===== config.mk =====
export PLATFORM = asap7
export DESIGN_NAME = cc_mem_rd_arbiter
export DESIGN_NICKNAME = d
export VERILOG_FILES = /design/src/rtl/cc_arb_pkg.sv /design/src/rtl/cc_rr_arb2.sv /design/src/rtl/cc_mem_rd_arbiter.sv
export SDC_FILE = /design/constraint.sdc
export NUM_CORES = 1
export LEC_CHECK = 0
export ABC_CLOCK_PERIOD_IN_PS = 180
export BUFFER_PORTS_ARGS = -buffer_cell BUFx2_ASAP7_75t_R
export CAP_MARGIN = 20
export CORE_MARGIN = 1.2
export CORE_UTILIZATION = 35
export CORNER = BC
export DETAILED_ROUTE_END_ITERATION = 12
export GPL_TIMING_DRIVEN = 0
export PLACE_DENSITY_LB_ADDON = 0.25
export SLEW_MARGIN = 10
export SYNTH_ARGS = -nofsm -noshare
export SYNTH_HDL_FRONTEND = slang
export SYNTH_SLANG_ARGS = --single-unit

===== constraint.sdc =====
# times in ps, capacitances in fF
create_clock -name clk -period 180 [get_ports clk]
set_clock_uncertainty 20 [all_clocks]
set_input_delay 9 -clock clk [delete_from_list [all_inputs] [get_ports clk]]
set_output_delay 9 -clock clk [all_outputs]
set_load 0.5 [all_outputs]

===== src/rtl/cc_arb_pkg.sv =====
// Shared types and default constants for the cache-controller memory read arbiter.
package cc_arb_pkg;

  localparam int CC_ID_W      = 4;
  localparam int CC_ADDR_W    = 32;
  localparam int CC_DATA_W    = 64;
  localparam int CC_TIMEOUT   = 1024;

  typedef enum logic [1:0] {
    S_IDLE = 2'd0,
    S_AR   = 2'd1,
    S_R    = 2'd2
  } state_t;

  // AR payload is carried at the package widths; the top casts to its parameters.
  typedef struct packed {
    logic [CC_ID_W-1:0]   id;
    logic [CC_ADDR_W-1:0] addr;
    logic [3:0]           len;
    logic [2:0]           size;
    logic [1:0]           burst;
  } ar_pld_t;

endpackage


===== src/rtl/cc_rr_arb2.sv =====
// Two-way round-robin grant, purely combinational: zero latency.
// No backpressure of its own; a request simply stays pending until granted.
module cc_rr_arb2
  import cc_arb_pkg::*;
(
  input  logic [1:0] req,
  input  logic       last_grant,
  output logic [1:0] gnt,
  output logic       gnt_idx
);

  always_comb begin
    gnt_idx = 1'b0;
    gnt     = 2'b00;
    if (req == 2'b11) begin
      gnt_idx = ~last_grant;
    end else begin
      gnt_idx = req[1];
    end
    if (req != 2'b00) begin
      gnt[gnt_idx] = 1'b1;
    end
  end

endmodule


===== src/rtl/cc_mem_rd_arbiter.sv =====
// Shares one AXI read port between two masters, round-robin, one burst outstanding; watchdog via CC_ARB_TIMEOUT_EN.
// AR registered (1 cycle requester->memory); R is a zero-latency pass-through, 1-cycle bubble between bursts.
// Requester arready only in IDLE; mem_rready follows the granted requester's rready, stray R beats are refused.
module cc_mem_rd_arbiter
  import cc_arb_pkg::*;
#(
  parameter int ID_WIDTH       = CC_ID_W,
  parameter int ADDR_WIDTH     = CC_ADDR_W,
  parameter int DATA_WIDTH     = CC_DATA_W,
  parameter int TIMEOUT_CYCLES = CC_TIMEOUT
) (
  input  logic                  clk,
  input  logic                  rst,

  input  logic [ID_WIDTH-1:0]   s0_arid_i,
  input  logic [ADDR_WIDTH-1:0] s0_araddr_i,
  input  logic [3:0]            s0_arlen_i,
  input  logic [2:0]            s0_arsize_i,
  input  logic [1:0]            s0_arburst_i,
  input  logic                  s0_arvalid_i,
  output logic                  s0_arready_o,
  output logic [ID_WIDTH-1:0]   s0_rid_o,
  output logic [DATA_WIDTH-1:0] s0_rdata_o,
  output logic [1:0]            s0_rresp_o,
  output logic                  s0_rlast_o,
  output logic                  s0_rvalid_o,
  input  logic                  s0_rready_i,

  input  logic [ID_WIDTH-1:0]   s1_arid_i,
  input  logic [ADDR_WIDTH-1:0] s1_araddr_i,
  input  logic [3:0]            s1_arlen_i,
  input  logic [2:0]            s1_arsize_i,
  input  logic [1:0]            s1_arburst_i,
  input  logic                  s1_arvalid_i,
  output logic                  s1_arready_o,
  output logic [ID_WIDTH-1:0]   s1_rid_o,
  output logic [DATA_WIDTH-1:0] s1_rdata_o,
  output logic [1:0]            s1_rresp_o,
  output logic                  s1_rlast_o,
  output logic                  s1_rvalid_o,
  input  logic                  s1_rready_i,

  output logic [ID_WIDTH-1:0]   mem_arid_o,
  output logic [ADDR_WIDTH-1:0] mem_araddr_o,
  output logic [3:0]            mem_arlen_o,
  output logic [2:0]            mem_arsize_o,
  output logic [1:0]            mem_arburst_o,
  output logic                  mem_arvalid_o,
  input  logic                  mem_arready_i,

  input  logic [ID_WIDTH-1:0]   mem_rid_i,
  input  logic [DATA_WIDTH-1:0] mem_rdata_i,
  input  logic [1:0]            mem_rresp_i,
  input  logic                  mem_rlast_i,
  input  logic                  mem_rvalid_i,
  output logic                  mem_rready_o,

  output logic                  grant_o,
  output logic                  busy_o,
  output logic                  err_timeout_o
);

  state_t  state_q;
  logic    last_grant_q;
  logic    grant_q;
  ar_pld_t ar_q;
  ar_pld_t ar_win;

  logic [1:0] req;
  logic [1:0] gnt;
  logic       gnt_idx;
  logic       ar_hs;
  logic       r_beat_hs;
  logic       r_last_hs;

  assign req = {s1_arvalid_i, s0_arvalid_i};

  cc_rr_arb2 u_rr (
    .req        (req),
    .last_grant (last_grant_q),
    .gnt        (gnt),
    .gnt_idx    (gnt_idx)
  );

  assign s0_arready_o = (state_q == S_IDLE) & gnt[0];
  assign s1_arready_o = (state_q == S_IDLE) & gnt[1];
  assign ar_hs        = (state_q == S_IDLE) & (req != 2'b00);

  always_comb begin
    ar_win = '0;
    if (gnt_idx) begin
      ar_win.id    = CC_ID_W'(s1_arid_i);
      ar_win.addr  = CC_ADDR_W'(s1_araddr_i);
      ar_win.len   = s1_arlen_i;
      ar_win.size  = s1_arsize_i;
      ar_win.burst = s1_arburst_i;
    end else begin
      ar_win.id    = CC_ID_W'(s0_arid_i);
      ar_win.addr  = CC_ADDR_W'(s0_araddr_i);
      ar_win.len   = s0_arlen_i;
      ar_win.size  = s0_arsize_i;
      ar_win.burst = s0_arburst_i;
    end
  end

  assign mem_arid_o    = ID_WIDTH'(ar_q.id);
  assign mem_araddr_o  = ADDR_WIDTH'(ar_q.addr);
  assign mem_arlen_o   = ar_q.len;
  assign mem_arsize_o  = ar_q.size;
  assign mem_arburst_o = ar_q.burst;
  assign mem_arvalid_o = (state_q == S_AR);

  // R payload fans out to both requesters; only rvalid qualifies who owns it.
  assign mem_rready_o = (state_q == S_R) & (grant_q ? s1_rready_i : s0_rready_i);
  assign s0_rvalid_o  = (state_q == S_R) & ~grant_q & mem_rvalid_i;
  assign s1_rvalid_o  = (state_q == S_R) &  grant_q & mem_rvalid_i;
  assign s0_rid_o     = mem_rid_i;
  assign s1_rid_o     = mem_rid_i;
  assign s0_rdata_o   = mem_rdata_i;
  assign s1_rdata_o   = mem_rdata_i;
  assign s0_rresp_o   = mem_rresp_i;
  assign s1_rresp_o   = mem_rresp_i;
  assign s0_rlast_o   = mem_rlast_i;
  assign s1_rlast_o   = mem_rlast_i;

  assign r_beat_hs = mem_rvalid_i & mem_rready_o;
  assign r_last_hs = r_beat_hs & mem_rlast_i;

  assign grant_o = grant_q;
  assign busy_o  = (state_q != S_IDLE);

  always_ff @(posedge clk) begin
    if (rst) begin
      state_q      <= S_IDLE;
      last_grant_q <= 1'b1;
      grant_q      <= 1'b0;
      ar_q         <= '0;
    end else begin
      case (state_q)
        S_IDLE: begin
          if (ar_hs) begin
            ar_q    <= ar_win;
            grant_q <= gnt_idx;
            state_q <= S_AR;
          end
        end
        S_AR: begin
          if (mem_arready_i) begin
            state_q <= S_R;
          end
        end
        S_R: begin
          if (r_last_hs) begin
            last_grant_q <= grant_q;
            state_q      <= S_IDLE;
          end
        end
        default: state_q <= S_IDLE;
      endcase
    end
  end

`ifdef CC_ARB_TIMEOUT_EN
  localparam int CNT_W = $clog2(TIMEOUT_CYCLES + 1);

  logic [CNT_W-1:0] wd_cnt_q;
  logic             err_q;

  // Counter saturates at the limit; the error flag only clears on reset.
  always_ff @(posedge clk) begin
    if (rst) begin
      wd_cnt_q <= '0;
      err_q    <= 1'b0;
    end else if ((state_q == S_AR) && mem_arready_i) begin
      wd_cnt_q <= '0;
    end else if (state_q == S_R) begin
      if (r_beat_hs) begin
        wd_cnt_q <= '0;
      end else if (wd_cnt_q != CNT_W'(TIMEOUT_CYCLES)) begin
        wd_cnt_q <= wd_cnt_q + CNT_W'(1);
        if ((wd_cnt_q + CNT_W'(1)) == CNT_W'(TIMEOUT_CYCLES)) begin
          err_q <= 1'b1;
        end
      end
    end
  end

  assign err_timeout_o = err_q;
`else
  assign err_timeout_o = 1'b0;
`endif

endmodule


==> summary.txt, run 1 <==
Power and ir drop
  – Clock share of power: 15.9%
  – P per Cell Area: 14900 nW/µm²
  – Int Pwr: 991 µW
  – Sw Pwr: 369 µW
  – Sequential share of power: 36.0%
  – Leakage: 55.4 nW
  – Combinational share of power: 48.1%
  – Peak supply drop: 5400 µV
  – Pwr Total: 1.36 mW
  – Sw Ratio: 27.1%

Logic synthesis
  – Syn Std Cell Area: 48.1 µm²
  – Ys flop type: DFFHQNx1
  – Synth area leaders: DFFHQNx1, BUFx2, OA21x2
  – Post-synth top cells: BUFx2, OA21x2, DFFHQNx1
  – Leading cell type by number of instances after synthesis: BUFx2
  – #FFs+latches synth: 49
  – Netlist cell types: 22
  – Post-synthesis cell count: 453
  – Async S/R FF share, synth: 0%
  – Mapped Nets: 622
  – Mean post-synth cell area: 0.106 µm²
  – Total number of yosys warnings: 1
  – Register area share after synthesis: 29.7%
  – Top-area cell type share of the netlist area: 29.7%
  – Yosys top cell by area: DFFHQNx1

Finish
  – Fin cells: 1083
  – Multi-input gate area: 19.1 µm²
  – Register Area: 14.3 µm²
  – Final-stage net count: 1167
  – FILL cells: 696
  – Area Growth Syn to Fin: 89.9%
  – Share of cells above drive strength 1: 84.3%
  – Number of diodes: 0
  – Layout Utilization: 69.0%

Detailed routing
  – Final routed DRC violation total: 0
  – M3 WL: 864 µm
  – Wire length on M2: 591 µm
  – Vias: 6205
  – Drt pass-1 iters: 4
  – Initial drt markers: 62
  – Wire length on M4: 291 µm
  – Routed Antenna Nets: 0
  – Routed wire length: 1970 µm
  – Routed WL per cell: 1.81 µm
  – Mean number of vias per cell: 5.73

Timing
  – Setup ws final: -11.0 ps
  – RSZ-0062 raised after global routing: yes
  – Final worst path period need: 191 ps
  – Max-slew violation count: 0
  – Highest clock rate: 5230 MHz
  – Worst Tran Pin Value: 39.2 ps
  – Final setup viols: 21
  – Max-Slew Margin vs Limit: 87.7%
  – Tcrit/Tclk final: 106%
  – Worst hold margin: 1.25 ps
  – Fin. Hold Viols: 0

Die
  – Initial Util: 36.3%
  – Die Ht: 14.1 µm
  – # IOs: 365
  – Die ar.: 199 µm²
  – Die width: 14.1 µm
  – Floorplan Core Area: 132 µm²
  – Rows: 42

Run
  – Max Cap Viol: 0

Setup path
  – Worst R2R End: mem_arid_o[0]
  – FF-to-FF path depth: 6
  – Startpoint types: register
  – R2R setup slack: -3 ps
  – CP Launch Point: state_q[0]
  – CP endpoint kind: output pin
  – Arrival @ worst endpoint: 162 ps
  – Worst EP required: 151 ps
  – Worst r2r src: state_q[0]
  – Crit path to: s1_arready_o
  – Critical path type: register to output pin
  – CP max FO: 3

GRT
  – First-pass GRT wire length: 2720 µm
  – Global Route Usage Sum: 10.6%
  – Vias in the first global route: 5894
  – Largest net degree at the start of global routing: 14
  – Gr ovfl total: 0

Placement
  – Post-DP HPWL: 1410 µm
  – I/O Buffers: 293
  – GP Congestion: 0.538
  – Placed instance count: 830

Hold path
  – Worst hold path type: input pin to register

Clock network
  – CTS Buffer Depth: 2
  – Clock transition at the registers of the reported paths: 20 ps
  – CTS tree: done
  – CTS buffer count: 5
  – Root Buffer: BUFx4
  – Htree depth: 2
  – Clock latency on the worst-skew pair: 43 ps
  – Sink Count: 49

Run status
  – Failing checks: setup timing
  – Status: finished, violations left
area by class of cell:
| cell class | instances | area share, % |
|---|---|---|
| repair buffers | 540 | 43.6 |
| multi-input cells | 184 | 20.9 |
| flip-flops and latches | 49 | 15.7 |
| plain buffers | 167 | 13.8 |
| well taps | 84 | 2.68 |
| inverters | 50 | 2.44 |
| clock buffers | 8 | 0.799 |
| tie cells | 1 | 0.0479 |
power groups by stage:
stage	sequential (mW)	clock, mW	combinational (mW)
final	0.489	0.216	0.654
after global routing	0.490	0.232	0.684
after CTS	0.489	0.221	0.610
after detailed placement	0.506	0	0.504
after global placement	0.505	0	0.500
after floorplan	0.504	0	0.301
critical path, stage by stage (launching register included):
cell and delay [ps]:
DFFHQNx2 46, AND2x4 18, OA211x2 28, BUFx6f 15, BUFx6f 11
cells by family after synthesis:
kind of cell	count (synthesis)	share of synthesized area, %
AO/OA/AOI/OAI	150	33.3
buffers and inverters	219	30.5
flip-flops	49	29.7
other	1	0.0910
AND/OR/NAND/NOR	34	6.37
per-stage QoR:
step           setup slack (ps)  TNS [ps]  area (µm²)
5_1_grt                   -16.6      -216        91.3
3_5_place_dp              -9.57      -317        71.9
2_1_floorplan             0.175         0        48.1
6_report                  -11.0     -57.5        91.3
3_3_place_gp              -8.94      -280        71.9
4_1_cts                   -10.9     -49.8        86.1
registers in the layout, indices dropped and copies added (netlist names):
register,flops
grant_o,1
mem_arsize_o,3
mem_araddr_o,32
mem_arid_o,4
last_grant_q,1
state_q,2
mem_arlen_o,4
mem_arburst_o,2
cells in the final DEF (no fill, tap or decap):
master / Yosys / routed
AOI211x1: 1 / 1
AND3x1: 3 / 3
AND2x2: 25 / 25
BUFx4f: 0 / 2
OAI21x1: 2 / 2
AND4x1: 2 / 2
TIELOx1: 1 / 1
BUFx3: 3 / 11
OA21x2: 71 / 71
NOR2x1: 1 / 1
AOI21x1: 2 / 2
OA211x2: 26 / 26
OR3x1: 1 / 1
DFFHQNx1: 49 / 48
INVx2: 2 / 3
BUFx2: 165 / 688
BUFx6f: 1 / 9
INVx1: 48 / 47
AO22x1: 20 / 20
AND2x4: 1 / 1
AO21x1: 27 / 27
BUFx4: 0 / 5
NAND2x1: 1 / 1
AO32x1: 1 / 1
DFFHQNx2: 0 / 1
routing by layer:
metal	part of all wire (%)	GRT usage (%)
M7	0	0
M3	44	20.9
M5	11	5.96
M2	30	19.3
M4	15	6.21
M6	0	0
how the worst min path moves through the flow:
| stage | cells after the start | endpoint | startpoint | slack, ps |
|---|---|---|---|---|
| floorplan | 1 | state_q[0] | rst | -15 |
| global placement | 2 | state_q[0] | rst | -2 |
| detailed placement | 2 | state_q[0] | rst | -1 |
| CTS | 4 | mem_araddr_o[3] | s1_araddr_i[3] | -7 |
| global route | 5 | mem_arid_o[2] | s0_arvalid_i | 0.7 |
| finish | 5 | mem_arid_o[2] | s0_arvalid_i | 1 |
repair_timing:
item	4_1_cts	5_1_grt
pin swaps	3	1
setup buffers	9	1
cloned	0	2
setup endpoints to repair	45	41
gates resized for setup	14	9
hold endpoints to repair	49	42
hold buffers	170	66
Note: power is estimated with default switching activity, not from simulation.
==> run 2, diff against run 1 <==
--- a/config.mk
+++ b/config.mk
@@ -5,11 +5,12 @@
 export SDC_FILE = /design/constraint.sdc
 export NUM_CORES = 1
 export LEC_CHECK = 0
+export ABC_AREA = 1
 export ABC_CLOCK_PERIOD_IN_PS = 180
 export BUFFER_PORTS_ARGS = -buffer_cell BUFx2_ASAP7_75t_R
 export CAP_MARGIN = 20
 export CORE_MARGIN = 1.2
-export CORE_UTILIZATION = 35
+export CORE_UTILIZATION = 37
 export CORNER = BC
 export DETAILED_ROUTE_END_ITERATION = 12
 export GPL_TIMING_DRIVEN = 0
==> run 2 against run 1 <==
Net effect:
- the flow finishes with violations (hold timing, setup timing)
- combinational power grew 25%
- non-clock buffer count grew 125
- setup slack lost 6.1 ps
- cell count grew 20%
- register-to-register slack lost 12 ps
- critical path type unchanged
- critical endpoint unchanged
- largest cell class unchanged
==> summary.txt, run 2 <==
Run status
  – Status: finished, violations left
  – Failing checks: hold timing, setup timing

Logic synthesis
  – Area fraction in and, or, nand and nor cells after synthesis: 14.3%
  – Async S/R FF share, synth: 0%
  – Ys flop type: DFFHQNx1
  – Post-synthesis xor/xnor area fraction: 0%
  – Compound-Gate Fraction of Synth Area: 28.7%
  – Yosys top cell by area: DFFHQNx1
  – Total number of yosys warnings: 1
  – Mapped Nets: 714
  – Top-area cell type share of the netlist area: 26.0%
  – Netlist cell types: 19
  – #FFs+latches synth: 49
  – Post-synth top cells: BUFx2, AOI21x1, INVx1
  – Synth area leaders: DFFHQNx1, BUFx2, AOI21x1
  – Post-synthesis adder-cell area fraction: 0%
  – Syn Std Cell Area: 54.9 µm²
  – Largest family of logic cells by synthesized area: buffers and inverters
  – Register area share after synthesis: 26.0%
  – Post-synthesis cell count: 545
  – Mean post-synth cell area: 0.101 µm²
  – Leading cell type by number of instances after synthesis: BUFx2

Power and ir drop
  – Pwr Total: 1.58 mW
  – P per Cell Area: 14400 nW/µm²
  – Sequential share of power: 31.4%
  – Peak supply drop: 4720 µV
  – Sw Pwr: 507 µW
  – Leakage: 63.9 nW
  – Int Pwr: 1.08 mW
  – Sw Ratio: 32.0%
  – Combinational share of power: 51.7%
  – Clock share of power: 16.9%

Timing
  – Setup ws final: -17.1 ps
  – Worst hold margin: -2.69 ps
  – Setup TNS: -511 ps
  – RSZ-0062 raised after global routing: yes
  – Worst Tran Pin Value: 48.9 ps
  – Max-Slew Margin vs Limit: 84.7%
  – Highest clock rate: 5070 MHz
  – Final worst path period need: 197 ps
  – Max-slew violation count: 0
  – Fin. Hold Viols: 2
  – Tcrit/Tclk final: 110%
  – Final setup viols: 51

Setup path
  – Worst r2r src: state_q[0]
  – Startpoint types: register
  – Crit path max-delay family: flip-flops
  – Arrival @ worst endpoint: 168 ps
  – CP endpoint kind: output pin
  – Largest stage delay, worst path: 50 ps
  – Worst R2R End: mem_arid_o[1]
  – Slowest cell on crit path: DFFHQNx2
  – CP most frequent cell: NAND2x2
  – Crit-path cells: NAND2x2, NOR2x2, BUFx6f, NAND2x2, INVx2, BUFx3
  – Sum of buffers and inverters on the critical path: 3
  – Critical path type: register to output pin
  – CP max FO: 4
  – FF-to-FF path depth: 8
  – R2R setup slack: -15 ps
  – Worst EP required: 151 ps

Clock network
  – Clock latency on the worst-skew pair: 43 ps
  – CTS buffer count: 5
  – CTS Buffer Depth: 2
  – CTS tree: done
  – Htree depth: 2
  – Sink Count: 49
  – Clock transition at the registers of the reported paths: 21 ps
  – Root Buffer: BUFx4

Hold path
  – Min-delay src: s1_arvalid_i
  – Hold depth: 6
  – Hold EP: mem_arid_o[1]
  – Worst hold path type: input pin to register

GRT
  – Gr ovfl total: 0
  – First-pass GRT wire length: 2940 µm
  – Largest net degree at the start of global routing: 15
  – Vias in the first global route: 6172
  – Global Route Usage Sum: 10.7%

Placement
  – Placed instance count: 924
  – I/O Buffers: 291
  – Post-DP HPWL: 1380 µm
  – GP Congestion: 0.540

Detailed routing
  – Initial drt markers: 55
  – Routed WL per cell: 1.88 µm
  – Wire length on M2: 717 µm
  – Drt pass-1 iters: 6
  – Vias: 7299
  – Final routed DRC violation total: 0
  – Wire length on M4: 367 µm
  – Routed wire length: 2450 µm
  – M3 WL: 1160 µm
  – Mean number of vias per cell: 5.60
  – Routed Antenna Nets: 0

Die
  – # IOs: 365
  – Die Ht: 14.6 µm
  – Floorplan Core Area: 144 µm²
  – Die width: 14.6 µm
  – Rows: 44
  – Initial Util: 38.2%
  – Die ar.: 213 µm²

Finish
  – Multi-input gate area: 24.0 µm²
  – Fin cells: 1304
  – Number of diodes: 0
  – Area Growth Syn to Fin: 99.5%
  – Commonest non-fill, non-tap cell in the layout: BUFx2
  – Max reg flops: 32
  – Most frequent cells in the layout: BUFx2, AOI21x1, INVx1
  – Register Area: 14.3 µm²
  – FILL cells: 620
  – Layout Utilization: 76.3%
  – Share of cells above drive strength 1: 70.6%
  – Final-stage net count: 1384

Run
  – Max Cap Viol: 0
run 2: cell types whose count changed in the layout (fill, tap and decap cells not counted), moves of 23 or more:
cell / delta
AOI21x1: +90
NAND2x1: +48
INVx1: +43
OA211x2: -26
NOR2x1: +24
BUFx2: +104
OA21x2: -70
AND2x2: -23
run 2: how the worst max path moves through the flow:
stage	start	end	slack, ps	cells past startpoint
finish	state_q[0]	s1_arready_o	-17	6
global route	state_q[0]	s1_arready_o	-23	6
CTS	state_q[1]	s1_arready_o	-16	6
detailed placement	last_grant_q	s0_arready_o	-15	7
global placement	last_grant_q	s0_arready_o	-14	7
floorplan	state_q[0]	mem_araddr_o[0]	5	6
run 2: worst register-to-register path, delay by kind of cell, from the launching register on:
kind / cells / stage delay, ps
buffers and inverters: 4 / 66
DFF: 1 / 50
AOI/OAI and AO/OA: 2 / 20
and+or+nand+nor: 2 / 30
run 2: cell families (layout without fill, tap and decap cells):
group / count (synthesis) / in the layout
compound gates: 142 / 142
buf+inv: 266 / 937
flops: 49 / 49
other cells: 1 / 1
simple gates: 87 / 87
run 2: metrics by stage:
step	setup WS (ps)	area (µm²)
6_report	-17.1	110
5_1_grt	-22.9	110
4_1_cts	-16.0	97.5
3_5_place_dp	-14.5	78.7
3_3_place_gp	-14.5	78.7
2_1_floorplan	5.26	54.9
run 2: per-layer routing:
metal  track usage, %  part of all wire, %
M2               20.9                   29
M3               20.3                   48
M4               6.41                   15
M5               4.86                  8.1
M6                  0                    0
M7                  0                    0
run 2: repair_timing:
| action | CTS | global route |
|---|---|---|
| gates cloned | 5 | 0 |
| setup buffers | 14 | 3 |
| pin swaps | 6 | 2 |
| endpoints found under the hold margin | 49 | 44 |
| endpoints found under the setup margin | 50 | 51 |
| hold buffers | 191 | 159 |
| gates resized for setup | 57 | 5 |
run 2: layout make-up:
cell class / instances / share of cell area, %
multi-input cells: 229 / 21.9
inverters: 96 / 3.99
well taps: 88 / 2.34
repair buffers: 662 / 44.8
clock buffers: 8 / 0.891
flip-flops and latches: 49 / 13.1
tie cells: 1 / 0.0399
repair inverters: 1 / 0.133
plain buffers: 170 / 12.8
run 2: power by group through the flow:
stage	clock (mW)	combinational [mW]	sequential (mW)
after global routing	0.281	0.851	0.498
after global placement	0	0.546	0.511
after floorplan	0	0.340	0.509
after detailed placement	0	0.547	0.511
final	0.268	0.819	0.496
after CTS	0.270	0.715	0.495
==> run 3, diff against run 2 <==
--- a/config.mk
+++ b/config.mk
@@ -6,15 +6,16 @@
 export NUM_CORES = 1
 export LEC_CHECK = 0
 export ABC_AREA = 1
-export ABC_CLOCK_PERIOD_IN_PS = 180
-export BUFFER_PORTS_ARGS = -buffer_cell BUFx2_ASAP7_75t_R
+export ABC_CLOCK_PERIOD_IN_PS = 252
 export CAP_MARGIN = 20
 export CORE_MARGIN = 1.2
-export CORE_UTILIZATION = 37
+export CORE_UTILIZATION = 50
 export CORNER = BC
 export DETAILED_ROUTE_END_ITERATION = 12
+export DONT_BUFFER_PORTS = 1
 export GPL_TIMING_DRIVEN = 0
 export PLACE_DENSITY_LB_ADDON = 0.25
+export SETUP_SLACK_MARGIN = 15.0
 export SLEW_MARGIN = 10
 export SYNTH_ARGS = -nofsm -noshare
 export SYNTH_HDL_FRONTEND = slang
==> constraint.sdc (replaced) <==
# times in ps, capacitances in fF
create_clock -name clk -period 252 [get_ports clk]
set_clock_uncertainty 20 [all_clocks]
set_input_delay 12.6 -clock clk [delete_from_list [all_inputs] [get_ports clk]]
set_output_delay 12.6 -clock clk [all_outputs]
set_load 0.5 [all_outputs]
==> run 3 against run 2 <==
Net effect:
- the flow finishes with violations (hold timing)
- register-to-register slack better by 40 ps
- die area down 22%
- core utilization down 2.8 points
- cell count shrank 30%
- clock-buffer cell count down 1
- worst hold slack got worse by 13 ps
- wire length shrank 21%
- critical path type is now register to register
==> summary.txt, run 3 (same netlist as run 2, synthesis figures left out) <==
Run status
  – Status: finished, violations left
  – Failing checks: hold timing

Finish
  – Register Area: 14.3 µm²
  – Layout Utilization: 73.5%
  – Final-stage net count: 1001
  – Commonest non-fill, non-tap cell in the layout: BUFx2
  – Area Growth Syn to Fin: 43.1%
  – Number of diodes: 0
  – Max reg flops: 32
  – Most frequent cells in the layout: BUFx2, INVx1, AOI21x1
  – Fin cells: 909
  – FILL cells: 471
  – Share of cells above drive strength 1: 56.3%
  – Multi-input gate area: 23.7 µm²

Clock network
  – Sink Count: 49
  – CTS Buffer Depth: 2
  – CTS buffer count: 5
  – Htree depth: 2
  – Root Buffer: BUFx2
  – CTS tree: done
  – Clock transition at the registers of the reported paths: 35 ps
  – Clock latency on the worst-skew pair: 43 ps

Detailed routing
  – Initial drt markers: 23
  – Routed WL per cell: 2.12 µm
  – Final routed DRC violation total: 0
  – Vias: 5603
  – Mean number of vias per cell: 6.16
  – Routed Antenna Nets: 0
  – Drt pass-1 iters: 4
  – Routed wire length: 1930 µm

Timing
  – RSZ-0062 raised after global routing: no
  – Tcrit/Tclk final: 89.8%
  – Setup TNS: 0 ps
  – Worst hold margin: -15.7 ps
  – Max-Slew Margin vs Limit: 84.1%
  – Final worst path period need: 226 ps
  – Worst Tran Pin Value: 50.7 ps
  – Max-slew violation count: 0
  – Highest clock rate: 4420 MHz
  – Fin. Hold Viols: 30
  – Final setup viols: 0

Hold path
  – Worst hold path type: input pin to register

GRT
  – Vias in the first global route: 4979
  – First-pass GRT wire length: 2320 µm
  – Largest net degree at the start of global routing: 16
  – Global Route Usage Sum: 10.8%
  – Gr ovfl total: 0

Power and ir drop
  – Sw Pwr: 322 µW
  – P per Cell Area: 12300 nW/µm²
  – Int Pwr: 644 µW
  – Sequential share of power: 36.8%
  – Peak supply drop: 5910 µV
  – Sw Ratio: 33.3%
  – Combinational share of power: 43.0%
  – Clock share of power: 20.2%
  – Leakage: 44.4 nW
  – Pwr Total: 966 µW

Placement
  – GP Congestion: 0.558
  – I/O Buffers: 0
  – Post-DP HPWL: 1240 µm
  – Placed instance count: 621

Die
  – Floorplan Core Area: 107 µm²
  – Initial Util: 51.4%
  – # IOs: 365
  – Rows: 38
  – Die ar.: 166 µm²
  – Die width: 12.9 µm
  – Die Ht: 12.9 µm

Setup path
  – Worst EP required: 268 ps
  – Critical path type: register to register
  – CP endpoint kind: register
  – Largest stage delay, worst path: 56 ps
  – Startpoint types: register
  – CP most frequent cell: BUFx2
  – Arrival @ worst endpoint: 242 ps
  – CP max FO: 10
  – Slowest cell on crit path: DFFHQNx2
  – Crit-path cells: NAND2x2, NOR2x2, INVx3, BUFx3, AOI21x1, BUFx2, AOI21x1, BUFx2, BUFx2

Run
  – Max Cap Viol: 0
==> run 3: per-stage QoR <==
stage	worst slack (ps)	cell area [µm²]
floorplan	77.3	54.9
detailed placement	62.5	57.1
global placement	64.0	57.1
CTS	15.9	67.5
finish	25.8	78.6
global route	15.8	78.6
==> run 3: final cells by class <==
| type | count | area share (%) |
|---|---|---|
| multi-input cells | 229 | 30.1 |
| repair buffers | 280 | 26.0 |
| flip-flops and latches | 49 | 18.2 |
| plain buffers | 170 | 16.1 |
| inverters | 96 | 5.44 |
| well taps | 76 | 2.82 |
| clock buffers | 7 | 1.17 |
| clock inverters | 1 | 0.0928 |
| tie cells | 1 | 0.0557 |
==> run 3: power by group through the flow <==
stage	Combinational (mW)	Sequential [mW]	Clock [mW]
2_1_floorplan	0.243	0.363	0
3_3_place_gp	0.270	0.365	0
3_5_place_dp	0.271	0.365	0
4_1_cts	0.338	0.354	0.196
5_1_grt	0.433	0.357	0.203
6_report	0.415	0.356	0.195
==> run 3: metal layers <==
metal | wire, µm | track usage, % | vias up
M1 | - | - | 2086
M2 | 553 | 19.2 | 2675
M3 | 884 | 20.6 | 609
M4 | 295 | 7.37 | 233
M5 | 193 | 6.45 | 0
M6 | 0 | 0 | 0
M7 | 0 | 0 | -
==> run 3: worst max-delay path, delay by kind of cell (launching register included) <==
family                 cells  cell delay, ps
buffers and inverters      5              83
DFF                        1              56
and+or+nand+nor            2              38
AOI/OAI and AO/OA          2              18
==> run 3: path summary, 6_finish.rpt <==
check / slack (ps) / cells after the start / to / from
setup / recovery: 26 / 9 / mem_arsize_o[0] / state_q[0]
hold / removal: -16 / 5 / mem_arsize_o[1] / s1_arsize_i[1]
setup reg to reg: 26 / 9 / mem_arsize_o[0] / state_q[0]
hold reg to reg: 39 / 3 / mem_araddr_o[31] / mem_araddr_o[31]
==> run 3: timing repair <==
item                                    in CTS  in global routing
endpoints found under the hold margin       49                 49
endpoints found under the setup margin       0                  1
setup buffers                                0                  0
hold buffers                               128                152
gates resized for setup                      0                  3
